File: config.mk
export PLATFORM = ihp-sg13g2
export DESIGN_NAME = fb_scanout_flat
export DESIGN_NICKNAME = d
export VERILOG_FILES = /design/src/rtl/fb_pkg.sv /design/src/rtl/fb_scanout_if.sv /design/src/rtl/fb_skid_fifo.sv /design/src/rtl/fb_scanout.sv /design/src/flat_wrapper.sv
export SDC_FILE = /design/constraint.sdc
export NUM_CORES = 1
export LEC_CHECK = 0
export ABC_AREA = 1
export ABC_CLOCK_PERIOD_IN_PS = 3900
export BUFFER_PORTS_ARGS = -buffer_cell sg13g2_buf_2
export CAP_MARGIN = 20
export CORE_MARGIN = 18
export CORE_UTILIZATION = 60
export DETAILED_ROUTE_END_ITERATION = 7
export GPL_TIMING_DRIVEN = 0
export HOLD_SLACK_MARGIN = 0.02
export PLACE_DENSITY = 0.85
export REMOVE_ABC_BUFFERS = 1
export SLEW_MARGIN = 20
export SYNTH_ARGS = -nofsm -noshare
export SYNTH_HDL_FRONTEND = slang
export SYNTH_HIERARCHICAL = 1
export SYNTH_SLANG_ARGS = --single-unit
File: constraint.sdc
create_clock -name clk -period 3.9 [get_ports clk]
set_input_delay 0.585 -clock clk [delete_from_list [all_inputs] [get_ports clk]]
set_output_delay 0.585 -clock clk [all_outputs]
set_load 0.01 [all_outputs]
File: src/rtl/fb_pkg.sv
// Shared types and default geometry for the framebuffer scanout engine.
package fb_pkg;

  localparam int unsigned FB_DATA_W   = 15;
  localparam int unsigned FB_ADDR_W   = 16;
  localparam int unsigned FB_H_ACTIVE = 256;
  localparam int unsigned FB_V_ACTIVE = 256;

  typedef enum logic [1:0] {
    IDLE,
    ISSUE,
    DRAIN
  } fb_state_t;

  // Pixel plus sideband as carried through the skid FIFO at default width
  typedef struct packed {
    logic [FB_DATA_W-1:0] data;
    logic                 sof;
    logic                 eol;
  } fb_pix_t;

endpackage

File: src/rtl/fb_scanout_if.sv
// Pixel stream (valid/ready with start-of-frame / end-of-line sideband).
interface fb_scanout_if
  import fb_pkg::*;
#(
  parameter int unsigned DATA_W = FB_DATA_W
) ();

  logic              m_valid;
  logic              m_ready;
  logic [DATA_W-1:0] m_data;
  logic              m_sof;
  logic              m_eol;

  modport master (output m_valid, output m_data, output m_sof, output m_eol, input m_ready);
  modport slave  (input m_valid, input m_data, input m_sof, input m_eol, output m_ready);

endinterface

File: src/rtl/fb_skid_fifo.sv
// Two-entry shift FIFO; head entry is the registered output so the stream
// payload comes straight from flops.
module fb_skid_fifo
  import fb_pkg::*;
#(
  parameter int unsigned W = FB_DATA_W + 2
) (
  input  logic         clk,
  input  logic         rst_n,
  input  logic         push,
  input  logic [W-1:0] din,
  input  logic         pop,
  output logic [W-1:0] dout,
  output logic         valid,
  output logic [1:0]   occ
);

  logic [W-1:0] e1_q;

  // Caller guarantees no push into a full FIFO and no pop from an empty one
  always_ff @(posedge clk or negedge rst_n) begin
    if (!rst_n) begin
      dout  <= '0;
      e1_q  <= '0;
      occ   <= '0;
      valid <= 1'b0;
    end else begin
      case ({push, pop})
        2'b10: begin
          if (occ == 2'd0) dout <= din;
          else             e1_q <= din;
          occ   <= occ + 2'd1;
          valid <= 1'b1;
        end
        2'b01: begin
          dout  <= e1_q;
          occ   <= occ - 2'd1;
          valid <= (occ == 2'd2);
        end
        2'b11: begin
          if (occ == 2'd2) begin
            dout <= e1_q;
            e1_q <= din;
          end else begin
            dout <= din;
          end
        end
        default: ;
      endcase
    end
  end

endmodule

File: src/rtl/fb_scanout.sv
// Framebuffer read-side scanout: sweeps H_ACTIVE*V_ACTIVE addresses, absorbs the
// 1-cycle RAM latency and emits a valid/ready pixel stream. Option macro: FB_SCANOUT_BASE_EN.
module fb_scanout
  import fb_pkg::*;
#(
  parameter int unsigned DATA_W   = FB_DATA_W,
  parameter int unsigned ADDR_W   = FB_ADDR_W,
  parameter int unsigned H_ACTIVE = FB_H_ACTIVE,
  parameter int unsigned V_ACTIVE = FB_V_ACTIVE
) (
  input  logic              clk,
  input  logic              rst_n,
  input  logic              start,
  output logic              busy,
  output logic              frame_done,
  output logic [ADDR_W-1:0] rd_addr,
  input  logic [DATA_W-1:0] rd_q,
`ifdef FB_SCANOUT_BASE_EN
  input  logic [ADDR_W-1:0] base_addr,
`endif
  fb_scanout_if.master      m_if
);

  localparam int unsigned XW = (H_ACTIVE > 1) ? $clog2(H_ACTIVE) : 1;
  localparam int unsigned YW = (V_ACTIVE > 1) ? $clog2(V_ACTIVE) : 1;
  localparam int unsigned FW = DATA_W + 2;
  localparam logic [XW-1:0] X_LAST = XW'(H_ACTIVE - 1);
  localparam logic [YW-1:0] Y_LAST = YW'(V_ACTIVE - 1);

  fb_state_t         state_q, state_d;
  logic [XW-1:0]     x_q, x_d;
  logic [YW-1:0]     y_q, y_d;
  logic [ADDR_W-1:0] addr_d;
  logic [ADDR_W-1:0] base_c;
  logic              busy_d, done_d;
  logic              inflight_q, inflight_d;
  logic              tag_sof_q, tag_sof_d;
  logic              tag_eol_q, tag_eol_d;
  logic              issue_c, pop_c;
  logic [2:0]        credit_c;
  logic [1:0]        occ;
  logic              fifo_valid;
  logic [FW-1:0]     fifo_dout;

`ifdef FB_SCANOUT_BASE_EN
  assign base_c = base_addr;
`else
  assign base_c = '0;
`endif

  assign pop_c    = fifo_valid & m_if.m_ready;
  // Entries already owned by the FIFO or the RAM pipe after this cycle's pop
  assign credit_c = 3'(occ) + 3'(inflight_q) - 3'(pop_c);

  always_comb begin
    state_d    = state_q;
    x_d        = x_q;
    y_d        = y_q;
    addr_d     = rd_addr;
    busy_d     = busy;
    done_d     = 1'b0;
    inflight_d = 1'b0;
    tag_sof_d  = tag_sof_q;
    tag_eol_d  = tag_eol_q;
    issue_c    = 1'b0;
    unique case (state_q)
      IDLE: begin
        // frame_done cycle still counts as busy for start purposes
        if (start && !frame_done) begin
          state_d = ISSUE;
          x_d     = '0;
          y_d     = '0;
          addr_d  = base_c;
          busy_d  = 1'b1;
        end
      end
      ISSUE: begin
        issue_c = (credit_c < 3'd2);
        if (issue_c) begin
          inflight_d = 1'b1;
          tag_sof_d  = (x_q == '0) && (y_q == '0);
          tag_eol_d  = (x_q == X_LAST);
          addr_d     = rd_addr + ADDR_W'(1);
          if (x_q == X_LAST) begin
            x_d = '0;
            if (y_q == Y_LAST) state_d = DRAIN;
            else               y_d     = y_q + YW'(1);
          end else begin
            x_d = x_q + XW'(1);
          end
        end
      end
      DRAIN: begin
        // Last pixel: nothing else queued or in the RAM pipe
        if (pop_c && (occ == 2'd1) && !inflight_q) begin
          state_d = IDLE;
          busy_d  = 1'b0;
          done_d  = 1'b1;
        end
      end
      default: state_d = IDLE;
    endcase
  end

  always_ff @(posedge clk or negedge rst_n) begin
    if (!rst_n) begin
      state_q    <= IDLE;
      x_q        <= '0;
      y_q        <= '0;
      rd_addr    <= '0;
      busy       <= 1'b0;
      frame_done <= 1'b0;
      inflight_q <= 1'b0;
      tag_sof_q  <= 1'b0;
      tag_eol_q  <= 1'b0;
    end else begin
      state_q    <= state_d;
      x_q        <= x_d;
      y_q        <= y_d;
      rd_addr    <= addr_d;
      busy       <= busy_d;
      frame_done <= done_d;
      inflight_q <= inflight_d;
      tag_sof_q  <= tag_sof_d;
      tag_eol_q  <= tag_eol_d;
    end
  end

  fb_skid_fifo #(.W(FW)) u_fifo (
    .clk   (clk),
    .rst_n (rst_n),
    .push  (inflight_q),
    .din   ({rd_q, tag_sof_q, tag_eol_q}),
    .pop   (pop_c),
    .dout  (fifo_dout),
    .valid (fifo_valid),
    .occ   (occ)
  );

  assign m_if.m_valid = fifo_valid;
  assign m_if.m_data  = fifo_dout[FW-1:2];
  assign m_if.m_sof   = fifo_dout[1];
  assign m_if.m_eol   = fifo_dout[0];

endmodule

File: src/flat_wrapper.sv
// flat-port wrapper written by rule: the top's interface ports become plain ports
module fb_scanout_flat import fb_pkg::*;
#(
  parameter int unsigned DATA_W   = FB_DATA_W,
  parameter int unsigned ADDR_W   = FB_ADDR_W,
  parameter int unsigned H_ACTIVE = FB_H_ACTIVE,
  parameter int unsigned V_ACTIVE = FB_V_ACTIVE
)
  (clk, rst_n, start, busy, frame_done, rd_addr, rd_q, m_if_m_valid, m_if_m_data, m_if_m_sof, m_if_m_eol, m_if_m_ready);
  fb_scanout_if #(.DATA_W(DATA_W)) m_if_i ();
  input  logic clk;
  input  logic rst_n;
  input  logic start;
  output logic busy;
  output logic frame_done;
  output logic [ADDR_W-1:0] rd_addr;
  input  logic [DATA_W-1:0] rd_q;
  output wire logic [$bits(m_if_i.m_valid)-1:0] m_if_m_valid;
  output wire logic [$bits(m_if_i.m_data)-1:0] m_if_m_data;
  output wire logic [$bits(m_if_i.m_sof)-1:0] m_if_m_sof;
  output wire logic [$bits(m_if_i.m_eol)-1:0] m_if_m_eol;
  input wire logic [$bits(m_if_i.m_ready)-1:0] m_if_m_ready;
  assign m_if_m_valid = m_if_i.m_valid;
  assign m_if_m_data = m_if_i.m_data;
  assign m_if_m_sof = m_if_i.m_sof;
  assign m_if_m_eol = m_if_i.m_eol;
  assign m_if_i.m_ready = m_if_m_ready;
  fb_scanout #(.DATA_W(DATA_W), .ADDR_W(ADDR_W), .H_ACTIVE(H_ACTIVE), .V_ACTIVE(V_ACTIVE)) u_core (.clk(clk), .rst_n(rst_n), .start(start), .busy(busy), .frame_done(frame_done), .rd_addr(rd_addr), .rd_q(rd_q), .m_if(m_if_i));
endmodule
After elaboration in Yosys (flattened, before gate mapping) --
Cells that the tools add are included.
Word-level totals: output and inout port bits 36, register bits after elaboration 76, word-level logic and storage cells 94, input port bits 19
Operators by class: bitwise gates (word level) 1, eq/ne operators 18, reduce and logical (&&, ||, !) cells 22, add/subtract/negate cells 7, mux-type cells 32, $lt $le $gt $ge 1
Operators with widths (number):
- two-way mux 17 bit | 4
- case mux 17 bit (3 select lines) | 1
- two-way mux 8 bit | 6
- case mux 17 bit (2 select lines) | 1
- two-way mux 16 bit | 2
- case mux 16 bit (2 select lines) | 1
- case mux 8 bit (2 select lines) | 2
- adder 16 x 1 -> 16 bit (second input constant) | 1
- adder 8 x 1 -> 8 bit (second input constant) | 2
- equality test 8 bit (second input constant) | 2
- zero test 8 bit | 2
- two-way mux 2 bit | 5
- != test 2 x 1 -> 1 bit (second input constant) | 5
- AND reduction 5 bit | 2
- AND reduction 3 bit | 3
- equality test 2 bit (second input constant) | 4
- != test 2 bit (second input constant) | 4
- nonzero test 2 bit | 4
- equality test 2 x 1 -> 1 bit (second input constant) | 3
- two-way mux 1 bit | 6
- case mux 2 bit (3 select lines) | 1
- logical AND 1 bit | 4
- zero test 2 bit | 2
- case mux 1 bit (2 select lines) | 2
- 10 further kinds | 12

Depth between registers and ports, before layout --
Gate-level depths: netlist of the first run.
word-level depth 5, depth in mapped cells 15, depth with buffers taken out 15

Cells and area by module --
Netlist of the first run, hierarchy kept.
By module, submodules not included:
- fb_scanout | area each 3440.1 µm², instances 1, cells each 221, seq. area each 1910.6 µm²
- fb_skid_fifo | area each 3311.3 µm², instances 1, cells each 222, seq. area each 1812.6 µm²

Worst setup path before layout of the first run --
No wires, ideal clock.
kind in2reg, start point input m_if_m_ready, end point register u_core.rd_addr[15], setup time 0.118 ns, arrival 1.677 ns, stages 13, slack 2.106 ns, path through nand2_1 -> inv_1 -> nand3_1 -> nand2_1 -> nand3_1 -> buf_2 -> nand2_1 -> nand4_1 -> nor3_2 -> nand2_2 -> nor2b_2 -> nand2_1 -> nor2b_1
Between the ends: word-level cells in the longest chain between the ends 5
Ends and longest elaborated chain:
- start, declared | RTL line flat_wrapper.sv:22 | input wire logic [$bits(m_if_i.m_ready)-1:0] m_if_m_ready;
- bitwise AND 1 bit | RTL line fb_scanout.sv:51 | assign pop_c = fifo_valid & m_if.m_ready;
- via u_core.pop_c | RTL line fb_scanout.sv:39 | logic issue_c, pop_c;
- subtractor 3 x 1 -> 3 bit | RTL line fb_scanout.sv:53 | assign credit_c = 3'(occ) + 3'(inflight_q) - 3'(pop_c);
- < comparator 3 x 2 -> 1 bit | RTL line fb_scanout.sv:78 | issue_c = (credit_c < 3'd2);
- != test 2 x 1 -> 1 bit (no source line)
- AND reduction 3 bit (no source line)
- end signal, assigned | RTL line fb_scanout.sv:120 | rd_addr <= addr_d;
- end, declared | RTL line fb_scanout.sv:16 | output logic [ADDR_W-1:0] rd_addr,
The timed path passes the listed nets, and every way through them passes these cells. A chain may end at the register's enable or synchronous reset.

Worst setup path in the final report of the first run --
start point input start, end point register u_core.rd_addr[15]
Between the ends: word-level cells in the longest chain between the ends 3
Ends and longest elaborated chain:
- start, declared | RTL line flat_wrapper.sv:13 | input logic start;
- logical AND 1 bit | RTL line fb_scanout.sv:69 | if (start && !frame_done) begin
- != test 2 x 1 -> 1 bit (no source line)
- AND reduction 3 bit (no source line)
Every way passes these cells.

==> results of run 1 <==
[synth_stat cells, types with 2 or more instances]
master	instances	area share (%)
nand3_1	47	6.3
inv_4	2	0.32
a21oi_1	28	3.8
buf_4	2	0.43
buf_2	9	1.2
xnor2_1	3	0.64
nand4_1	4	0.64
inv_1	73	5.9
dfrbpq_1	76	55
nor4_1	5	0.81
nor2b_1	5	0.67
a21o_1	6	1.1
nand2_2	16	2.6
nand2_1	81	8.7
nor2_2	4	0.64
nand2b_1	5	0.67
nor3_2	3	0.73
nor3_1	13	1.7
o21ai_1	26	3.5
buf_1	3	0.32
nor2_1	27	2.9
[report_power, final]
part           total (mW)  internal (mW)  switching, mW
registers            1.54           1.43          0.111
clock network       0.513          0.312          0.201
logic               0.745          0.276          0.469
total                2.80           2.02          0.781
[sequential cells by signal, indices dropped and copies added, names as in the netlist]
name	cells
u_core/busy	1
u_core/tag_sof_q	1
u_core/frame_done	1
u_core/state_q	2
u_core/y_q	8
u_core/u_fifo/dout	17
u_core/u_fifo/e1_q	17
u_core/rd_addr	16
u_core/inflight_q	1
u_core/u_fifo/occ	2
u_core/tag_eol_q	1
u_core/u_fifo/valid	1
u_core/x_q	8
[area by class of cell]
type / count / area (um^2) / share of cell area [%]
Sequential cell: 76 / 3720 / 47.9
Multi-Input combinational cell: 276 / 2450 / 31.5
Timing Repair Buffer: 92 / 766 / 9.85
Inverter: 76 / 426 / 5.48
Clock buffer: 17 / 392 / 5.04
Clock inverter: 4 / 21.8 / 0.280
[routing by layer]
metal   track usage [%]  vias to the layer above
Metal2             23.7                     1431
Metal3             12.5                       85
Metal1                -                     1674
Metal4           0.0697                        0
Metal5                0                        -
[cells by family after synthesis]
family,Yosys count
xor gates and xnor gates,3
and+or+nand+nor,212
buffers and inverters,91
DFF,76
AOI/OAI and AO/OA,60
muxes,1
[worst max-delay path by stage]
stage                       startpoint                  to  slack [ns]  cells after the start
after detailed placement         start  u_core/rd_addr[15]        1.48                     14
after global routing      m_if_m_ready  u_core/rd_addr[14]        1.62                     14
after CTS                        start  u_core/rd_addr[15]        1.82                     14
after global placement           start  u_core/rd_addr[15]        1.28                     11
final                            start  u_core/rd_addr[15]        1.80                     14
after floorplan                  start  u_core/rd_addr[15]        1.89                     10
[worst max-delay path: cells and delay by family]
family / cells / cell delay (ns)
AND/OR/NAND/NOR: 8 / 0.91
buffers and inverters: 6 / 0.81
[through the flow]
step,hold slack (ns),instances,instance area (um^2),utilization (%)
finish,0.290,541,7770,72.1
global route,0.307,541,7770,72.1
CTS,0.291,541,7770,72.1
detailed placement,0.281,520,7360,68.3
global placement,0.277,482,7090,65.7
floorplan,0.268,428,6600,-
[cell usage in the layout (no fill, tap or decap), drive strengths merged, types with 4 or more instances in the layout]
| master | synthesis | final |
|---|---|---|
| buf | 15 | 109 |
| o21ai | 26 | 26 |
| nand3 | 47 | 47 |
| nand2 | 97 | 97 |
| nor3 | 16 | 16 |
| a21o | 6 | 6 |
| inv | 76 | 80 |
| nor2b | 6 | 6 |
| dfrbpq | 76 | 76 |
| nor2 | 31 | 31 |
| nor4 | 6 | 6 |
| a21oi | 28 | 28 |
| nand2b | 5 | 5 |
| nand4 | 4 | 4 |
==> flow_summary.yaml, run 1 <==
detailed_routing:
  drt-metal2-wl_um: 6930
  vias_per_cell: 5.90
  drc: 0
  highest_layer: "Metal4"
  final_antenna_net_count: 0
  wl_per_cell_um: 22.9
  dr.first_iter.drc_count: 301
  routed-wl-metal3_um: 5050
  wl_metal4_um: 396
  drt-total-wl_um: 12400
  drtPass1Iterations: 4
  num_vias: 3190
sta:
  setup_tns_ns: 0
  rsz0062_at_grt: "no"
  drv_fanout: 1
  slew_viol_final: 0
  fmaxAchievable_mhz: 476
  final.min_clock_period_ns: 2.10
  skew_ns: 0.00539
  relSlewSlack_pct: 89.5
  setup_viol: 0
  setup_slack_ns: 1.80
  worst_pin_slew_ns: 0.264
  hold_viol_final: 0
  finalCritPeriodShare_pct: 53.9
clock_network:
  post-cts-setup-buffers: 0
  cts-root-buf: "buf_4"
  clk_pin_slew_worst_paths_ns: 0.03
  clock_latency_ns: 0.33
  cts_resized: 0
  cts_buffer_depth: 2
  numCtsBuffers: 17
  cts_tree: "done"
  htreeDepth: 4
  hold_buffers: 0
  cts.sinks: 76
place:
  io_buffers: 54
  gp_congestion: 0.478
  hpwl_um: 9390
  dp_slack_ns: 1.48
worst_hold_path:
  hp-start: "u_core/u_fifo/e1_q[13]"
  hp-class: "reg -> reg"
  hold_path_depth: 2
  hold_path_end: "u_core/u_fifo/e1_q[13]"
final_layout:
  fillers: 511
  layout-drive-gt1-share_pct: 18.3
  area_delta_synth_final_pct: 15.2
  diodes: 0
  nNetsFinal: 558
setup_path:
  worstReg2RegStart: "u_core/state_q[1]"
  end_kind: "flip-flop"
  required_ns: 4.12
  cp_slowest_stage_delay_ns: 0.25
  crit_arrival_ns: 2.32
  worstReg2RegEnd: "u_core/rd_addr[15]"
  critPathMaxFanout: 8
  cp-start-kind: "input port"
  crit_path_cell_trace: "buf_2, inv_1, nor4_2, buf_1, buf_1, inv_2, nand2_1, buf_1, nand4_1, nor3_2, nand2_2, nor2b_2, nand2_1, nor2b_1"
  cpMaxStageDelayCell: "nand4_1"
  cp_common_cell: "buf_1"
  reg2reg_depth: 12
  rrSetupSlack_ns: 1.87
  worst-setup-path-type: "in -> reg"
synth:
  ys.flop_type: "dfrbpq_1"
  yosysSeqAreaShare_pct: 55.1
  synthXorXnorAreaFrac_pct: 0.645
  synth_comb_area_leader: "simple AND/OR/NAND/NOR gates"
  yosysWarnings: 5
  ys_types: 26
  synth-compound-area-share_pct: 8.38
  ys_seq_elements: 76
  avgSynthCellArea_um2: 15.2
  syn_inst: 443
  yosys.area_share.simple_pct: 26.9
  syn_area_um2: 6750
  synth_mux_area_share_pct: 0.269
global_routing:
  grt_pass1_wl_um: 20000
  grt_use_total_pct: 8.74
  overflow: 0
  grt_max_degree: 17
  antenna_found_initial: 0
  grt_pass1_vias: 3189
status:
  failed_checks: "max-fanout violations"
  outcome: "finished, violations left"
pwr:
  leakage_nw: 232
  max-vdd-ir-drop_v: 0.00664
  p_per_area_nw_per_um2: 360
  power_mw: 2.80
die:
  coreArea_um2: 10800
  die_h_um: 142
  ios: 55
  taps: 0
  die-area_um2: 20200
  initial_core_util_pct: 62.6
  die_w_um: 142
  rows: 27
run:
  drv_cap: 0
Note: power is estimated with default switching activity, not from simulation.
==> inputs of run 2 (changes only) <==
ABC_CLOCK_PERIOD_IN_PS = 1900   (was 3900)
CORE_UTILIZATION = 52   (was 60)
PLACE_DENSITY = 0.78   (was 0.85)
clock period = 1.9 ns   (was 3.9 ns; I/O delays follow)
==> run 2 against run 1 <==
Compared with the run above: combinational power increased by 100%; the flow still finishes with violations (max-fanout violations); worst setup slack worse by 1.6 ns; final cell count decreased by 0.18%; utilization shrank 9.5 points; global-route usage fell by 1.2 points; critical endpoint unchanged.
==> flow_summary.yaml, run 2 (same netlist as run 1, synthesis figures left out) <==
sta:
  final.min_clock_period_ns: 1.75
  timing.hold.ws_ns: 0.145
  fmaxAchievable_mhz: 573
  relSlewSlack_pct: 89.9
  skew_ns: 0.00809
  rsz0062_at_grt: "no"
  worst_pin_slew_ns: 0.254
  setup_viol: 0
  slew_viol_final: 0
  finalCritPeriodShare_pct: 91.9
  drv_fanout: 1
  hold_viol_final: 0
final_layout:
  ff_latch_area_um2: 3720
  final_util_pct: 62.6
  fillers: 639
  area_delta_synth_final_pct: 15.1
  multi_input_area_um2: 2450
  diodes: 0
  final_common_cell: "nand2_1"
  layout-drive-gt1-share_pct: 18.9
  nNetsFinal: 557
  postLayoutCellArea_um2: 7770
  top_regs: "u_core/u_fifo/dout x17, u_core/u_fifo/e1_q x17, u_core/rd_addr x16"
  mostFrequentLayoutCells: "nand2_1 (81), inv_1 (76), dfrbpq_1 (76)"
place:
  place_area_um2: 7350
  gp_congestion: 0.475
  hpwl_um: 9200
  io_buffers: 54
clock_network:
  numCtsBuffers: 17
  cts_buffer_depth: 2
  cts.sinks: 76
  hold_buffers: 0
  clock_latency_ns: 0.34
  cts_tree: "done"
  cts-root-buf: "buf_4"
  htreeDepth: 4
  clk_pin_slew_worst_paths_ns: 0.03
detailed_routing:
  final_antenna_net_count: 0
  vias_per_cell: 5.81
  drtPass1Iterations: 4
  dr.first_iter.drc_count: 181
  drt-total-wl_um: 12000
  drc: 0
  num_vias: 3139
  wl_per_cell_um: 22.3
setup_path:
  crit_arrival_ns: 1.96
  critPathMaxFanout: 8
  worstReg2RegStart: "u_core/state_q[1]"
  required_ns: 2.12
  end_kind: "flip-flop"
  cp-start-kind: "flip-flop"
  worst-setup-path-type: "reg -> reg"
  crit_start: "u_core/state_q[1]"
status:
  failed_checks: "max-fanout violations"
  outcome: "finished, violations left"
die:
  die_h_um: 150
  die_w_um: 150
  initial_core_util_pct: 54.4
  ios: 55
  coreArea_um2: 12400
  taps: 0
  rows: 29
  die-area_um2: 22500
global_routing:
  overflow: 0
  grt_max_degree: 17
  grt_pass1_vias: 3168
  antenna_found_initial: 0
  grt_use_total_pct: 7.53
  grt_pass1_wl_um: 19200
worst_hold_path:
  hp-class: "in -> reg"
  hp-start: "rd_q[2]"
run:
  drv_cap: 0
pwr:
  p_per_area_nw_per_um2: 739
  leakage_nw: 336
  max-vdd-ir-drop_v: 0.0199
==> run 2: worst paths after layout <==
kind	to	slack, ns	cells past startpoint
worst max-delay path	u_core/rd_addr[15]	0.15	11
worst min-delay path	u_core/u_fifo/e1_q[4]	0.15	3
worst max register to register	u_core/rd_addr[15]	0.15	11
worst min register to register	u_core/tag_sof_q	0.29	2
max in group asynchronous	u_core/u_fifo/e1_q[8]	0.99	4
min in group asynchronous	u_core/y_q[4]	0.28	2
==> run 2: critical path: stages (launching register included) <==
cell and delay [ns]:
dfrbpq_1 0.22, nor4_2 0.17, buf_1 0.19, inv_2 0.12, nand2_1 0.08, buf_2 0.14
nand4_1 0.21, nor3_2 0.20, nand2_2 0.11, nor2b_2 0.07, nand2_1 0.06, nor2b_1 0.07
==> run 2: stage by stage <==
| stage | setup slack, ns | TNS [ns] | power (mW) | cells |
|---|---|---|---|---|
| 3_5_place_dp | -0.200 | -1.55 | 4.69 | 518 |
| 6_report | 0.155 | 0 | 5.74 | 540 |
| 2_1_floorplan | 0.188 | 0 | 4.04 | 428 |
| 3_3_place_gp | -0.441 | -7.23 | 4.51 | 482 |
| 5_1_grt | 0.000533 | 0 | 6.07 | 540 |
| 4_1_cts | 0.0508 | 0 | 5.77 | 540 |
==> run 2: metal layers <==
metal,up-vias,global-route usage [%],routed length [um]
Metal1,1665,-,-
Metal2,1417,19.7,6490
Metal3,55,11.3,5240
Metal4,2,0,300
Metal5,-,0,19
==> run 2: repair_timing <==
item                                    in CTS  in global routing
setup buffers                                1                  0
endpoints found under the hold margin        0                  0
endpoints found under the setup margin       8                  9
gates resized for setup                      0                  3
==> run 2: power breakdown <==
| group | internal [mW] | switching [mW] |
|---|---|---|
| clock network | 0.640 | 0.415 |
| registers | 2.94 | 0.228 |
| logic | 0.572 | 0.947 |
==> run 2: cell type report <==
type	count	share of cell area (%)
sequential	76	47.9
inverter	76	5.51
multi-input combinational	276	31.5
clock buffer	17	5.04
clock inverter	4	0.280
timing repair buffer	91	9.80
==> inputs of run 3 (changes only) <==
ABC_AREA = not set   (was 1)
==> run 3 against run 2 <==
Compared with the run above: final cell count is 8.0% lower; register-to-register slack worse by 0.04 ns; combinational power is 12% higher; hold slack worse by 0.011 ns; first-iteration DRC count is 31% higher; critical endpoint is now u_core/u_fifo/e1_q[14]; the run still ends with max-fanout violations unresolved.
==> flow_summary.yaml, run 3 <==
status:
  outcome: "finished, violations left"
  failed_checks: "max-fanout violations"
setup_path:
  crit_path_cell_trace: "nand2_1, inv_1, buf_1, buf_1, buf_2, nor2b_2, o21ai_1, buf_2, buf_2, mux2_1"
  critical-path-top-delay-family: "buffers and inverters"
  cp-start-kind: "flip-flop"
  critPathMaxFanout: 8
  crit_arrival_ns: 1.99
  cpMaxStageDelayCell: "dfrbpq_1"
  end_kind: "flip-flop"
  required_ns: 2.11
  cp_common_cell: "buf_2"
  worst-setup-path-type: "reg -> reg"
  path_buf_inv: 6
  cp_slowest_stage_delay_ns: 0.22
die:
  initial_core_util_pct: 53.4
  die_h_um: 152
  rows: 30
  ios: 55
  taps: 0
  die_w_um: 152
  die-area_um2: 23100
  coreArea_um2: 13100
final_layout:
  mostFrequentLayoutCells: "dfrbpq_1 (75), buf_2 (61), inv_1 (51)"
  top_regs: "u_core/u_fifo/dout x17, u_core/u_fifo/e1_q x17, u_core/rd_addr x16"
  area_delta_synth_final_pct: 15.0
  layout-drive-gt1-share_pct: 18.3
  final_common_cell: "dfrbpq_1"
  diodes: 0
  final_util_pct: 61.4
  final_cells: 497
  nNetsFinal: 514
  postLayoutCellArea_um2: 8050
place:
  dp_slack_ns: -0.424
  gp_congestion: 0.511
  placedCellCount: 474
  place_area_um2: 7570
  io_buffers: 54
  hpwl_um: 9850
synth:
  synth_top_area_share_pct: 53.2
  ys_types: 34
  yosysWarnings: 5
  synthTopCellsByArea: "dfrbpq_1 (53%), mux2_1 (6.5%), a21oi_1 (4.4%)"
  syn_area_um2: 7000
  syn_inst: 395
  ys.flop_type: "dfrbpq_1"
  yosys-top-cells-count: "dfrbpq_1 (76), inv_1 (47), a21oi_1 (34), mux2_1 (25), o21ai_1 (25)"
  ys_seq_elements: 76
  avgSynthCellArea_um2: 17.7
  yosysTopAreaCell: "dfrbpq_1"
  yosysMostFrequentCell: "dfrbpq_1"
  yosysSeqAreaShare_pct: 53.2
sta:
  timing.hold.ws_ns: 0.134
  worst_pin_slew_ns: 0.247
  fmaxAchievable_mhz: 561
  finalCritPeriodShare_pct: 93.9
  setup_slack_ns: 0.117
  rsz0062_at_grt: "no"
  final.min_clock_period_ns: 1.78
  slew_viol_final: 0
  setup_tns_ns: 0
  drv_fanout: 1
  relSlewSlack_pct: 90.2
  hold_viol_final: 0
  skew_ns: 0.00521
  setup_viol: 0
clock_network:
  numCtsBuffers: 17
  cts_buffer_depth: 2
  hold_buffers: 0
  cts_tree: "done"
  clk_pin_slew_worst_paths_ns: 0.04
  cts.sinks: 76
  cts-root-buf: "buf_4"
  htreeDepth: 4
  clock_latency_ns: 0.33
detailed_routing:
  wl_metal4_um: 474
  routed-wl-metal3_um: 5870
  drt-metal2-wl_um: 6560
  num_vias: 3197
  drtPass1Iterations: 4
  dr.first_iter.drc_count: 237
  drt-total-wl_um: 12900
  vias_per_cell: 6.43
  drc: 0
  wl_per_cell_um: 26.0
  final_antenna_net_count: 0
global_routing:
  grt_pass1_vias: 3269
  grt_pass1_wl_um: 20600
  grt_max_degree: 17
  grt_use_total_pct: 7.67
  overflow: 0
  antenna_found_initial: 0
worst_hold_path:
  hp-class: "in -> reg"
run:
  drv_cap: 0
pwr:
  max-vdd-ir-drop_v: 0.0172
  leakage_nw: 365
  power_mw: 5.86
  p_per_area_nw_per_um2: 728
-- run 3: tightest hold or removal path, delay by kind of cell --
| kind | cells | cell delay [ns] |
|---|---|---|
| compound gates | 1 | 0.06 |
| buf+inv | 2 | 0.09 |
-- run 3: report_power, final --
part	switching (mW)	internal [mW]
clock network	0.413	0.640
registers	0.223	2.88
logic	0.896	0.805
-- run 3: timing repair --
action,in CTS,in global routing
pin swaps,0,2
gates resized for setup,10,8
setup buffers,1,2
endpoints found under the setup margin,29,16
-- run 3: worst paths after layout --
| kind | from | to | depth (start not counted) | slack, ns |
|---|---|---|---|---|
| worst min-delay path | rd_q[13] | u_core/u_fifo/dout[15] | 3 | 0.13 |
| worst max register to register | u_core/u_fifo/valid | u_core/u_fifo/e1_q[14] | 10 | 0.12 |
| max in group asynchronous | rst_n | u_core/rd_addr[0] | 4 | 1.13 |
| min in group asynchronous | rst_n | u_core/rd_addr[8] | 2 | 0.29 |
| worst min register to register | u_core/u_fifo/occ[1] | u_core/u_fifo/occ[1] | 1 | 0.29 |
| worst max-delay path | u_core/u_fifo/valid | u_core/u_fifo/e1_q[14] | 10 | 0.12 |
-- run 3: area by class of cell --
type                    instances  area, um^2
repair buffers                101         880
flip-flops and latches         76        3720
fillers                       675        5070
clock buffers                  17         392
inverters                      48         267
clock inverters                 4        21.8
multi-input cells             251        2770
-- run 3: cells by family (layout without fill, tap and decap cells) --
group / after synthesis / after routing / synth area share, %
flops: 76 / 76 / 53.2
xor+xnor: 9 / 9 / 1.87
buf+inv: 68 / 170 / 7.33
compound gates: 89 / 89 / 13.5
simple gates: 128 / 128 / 17.7
mux: 25 / 25 / 6.48
-- run 3: metal layers --
layer / GRT usage (%) / part of all wire [%] / vias up
Metal2: 19.2 / 51 / 1456
Metal1: - / - / 1641
Metal4: 0.177 / 3.7 / 2
Metal3: 12.2 / 45 / 98
Metal5: 0 / 0.0077 / -
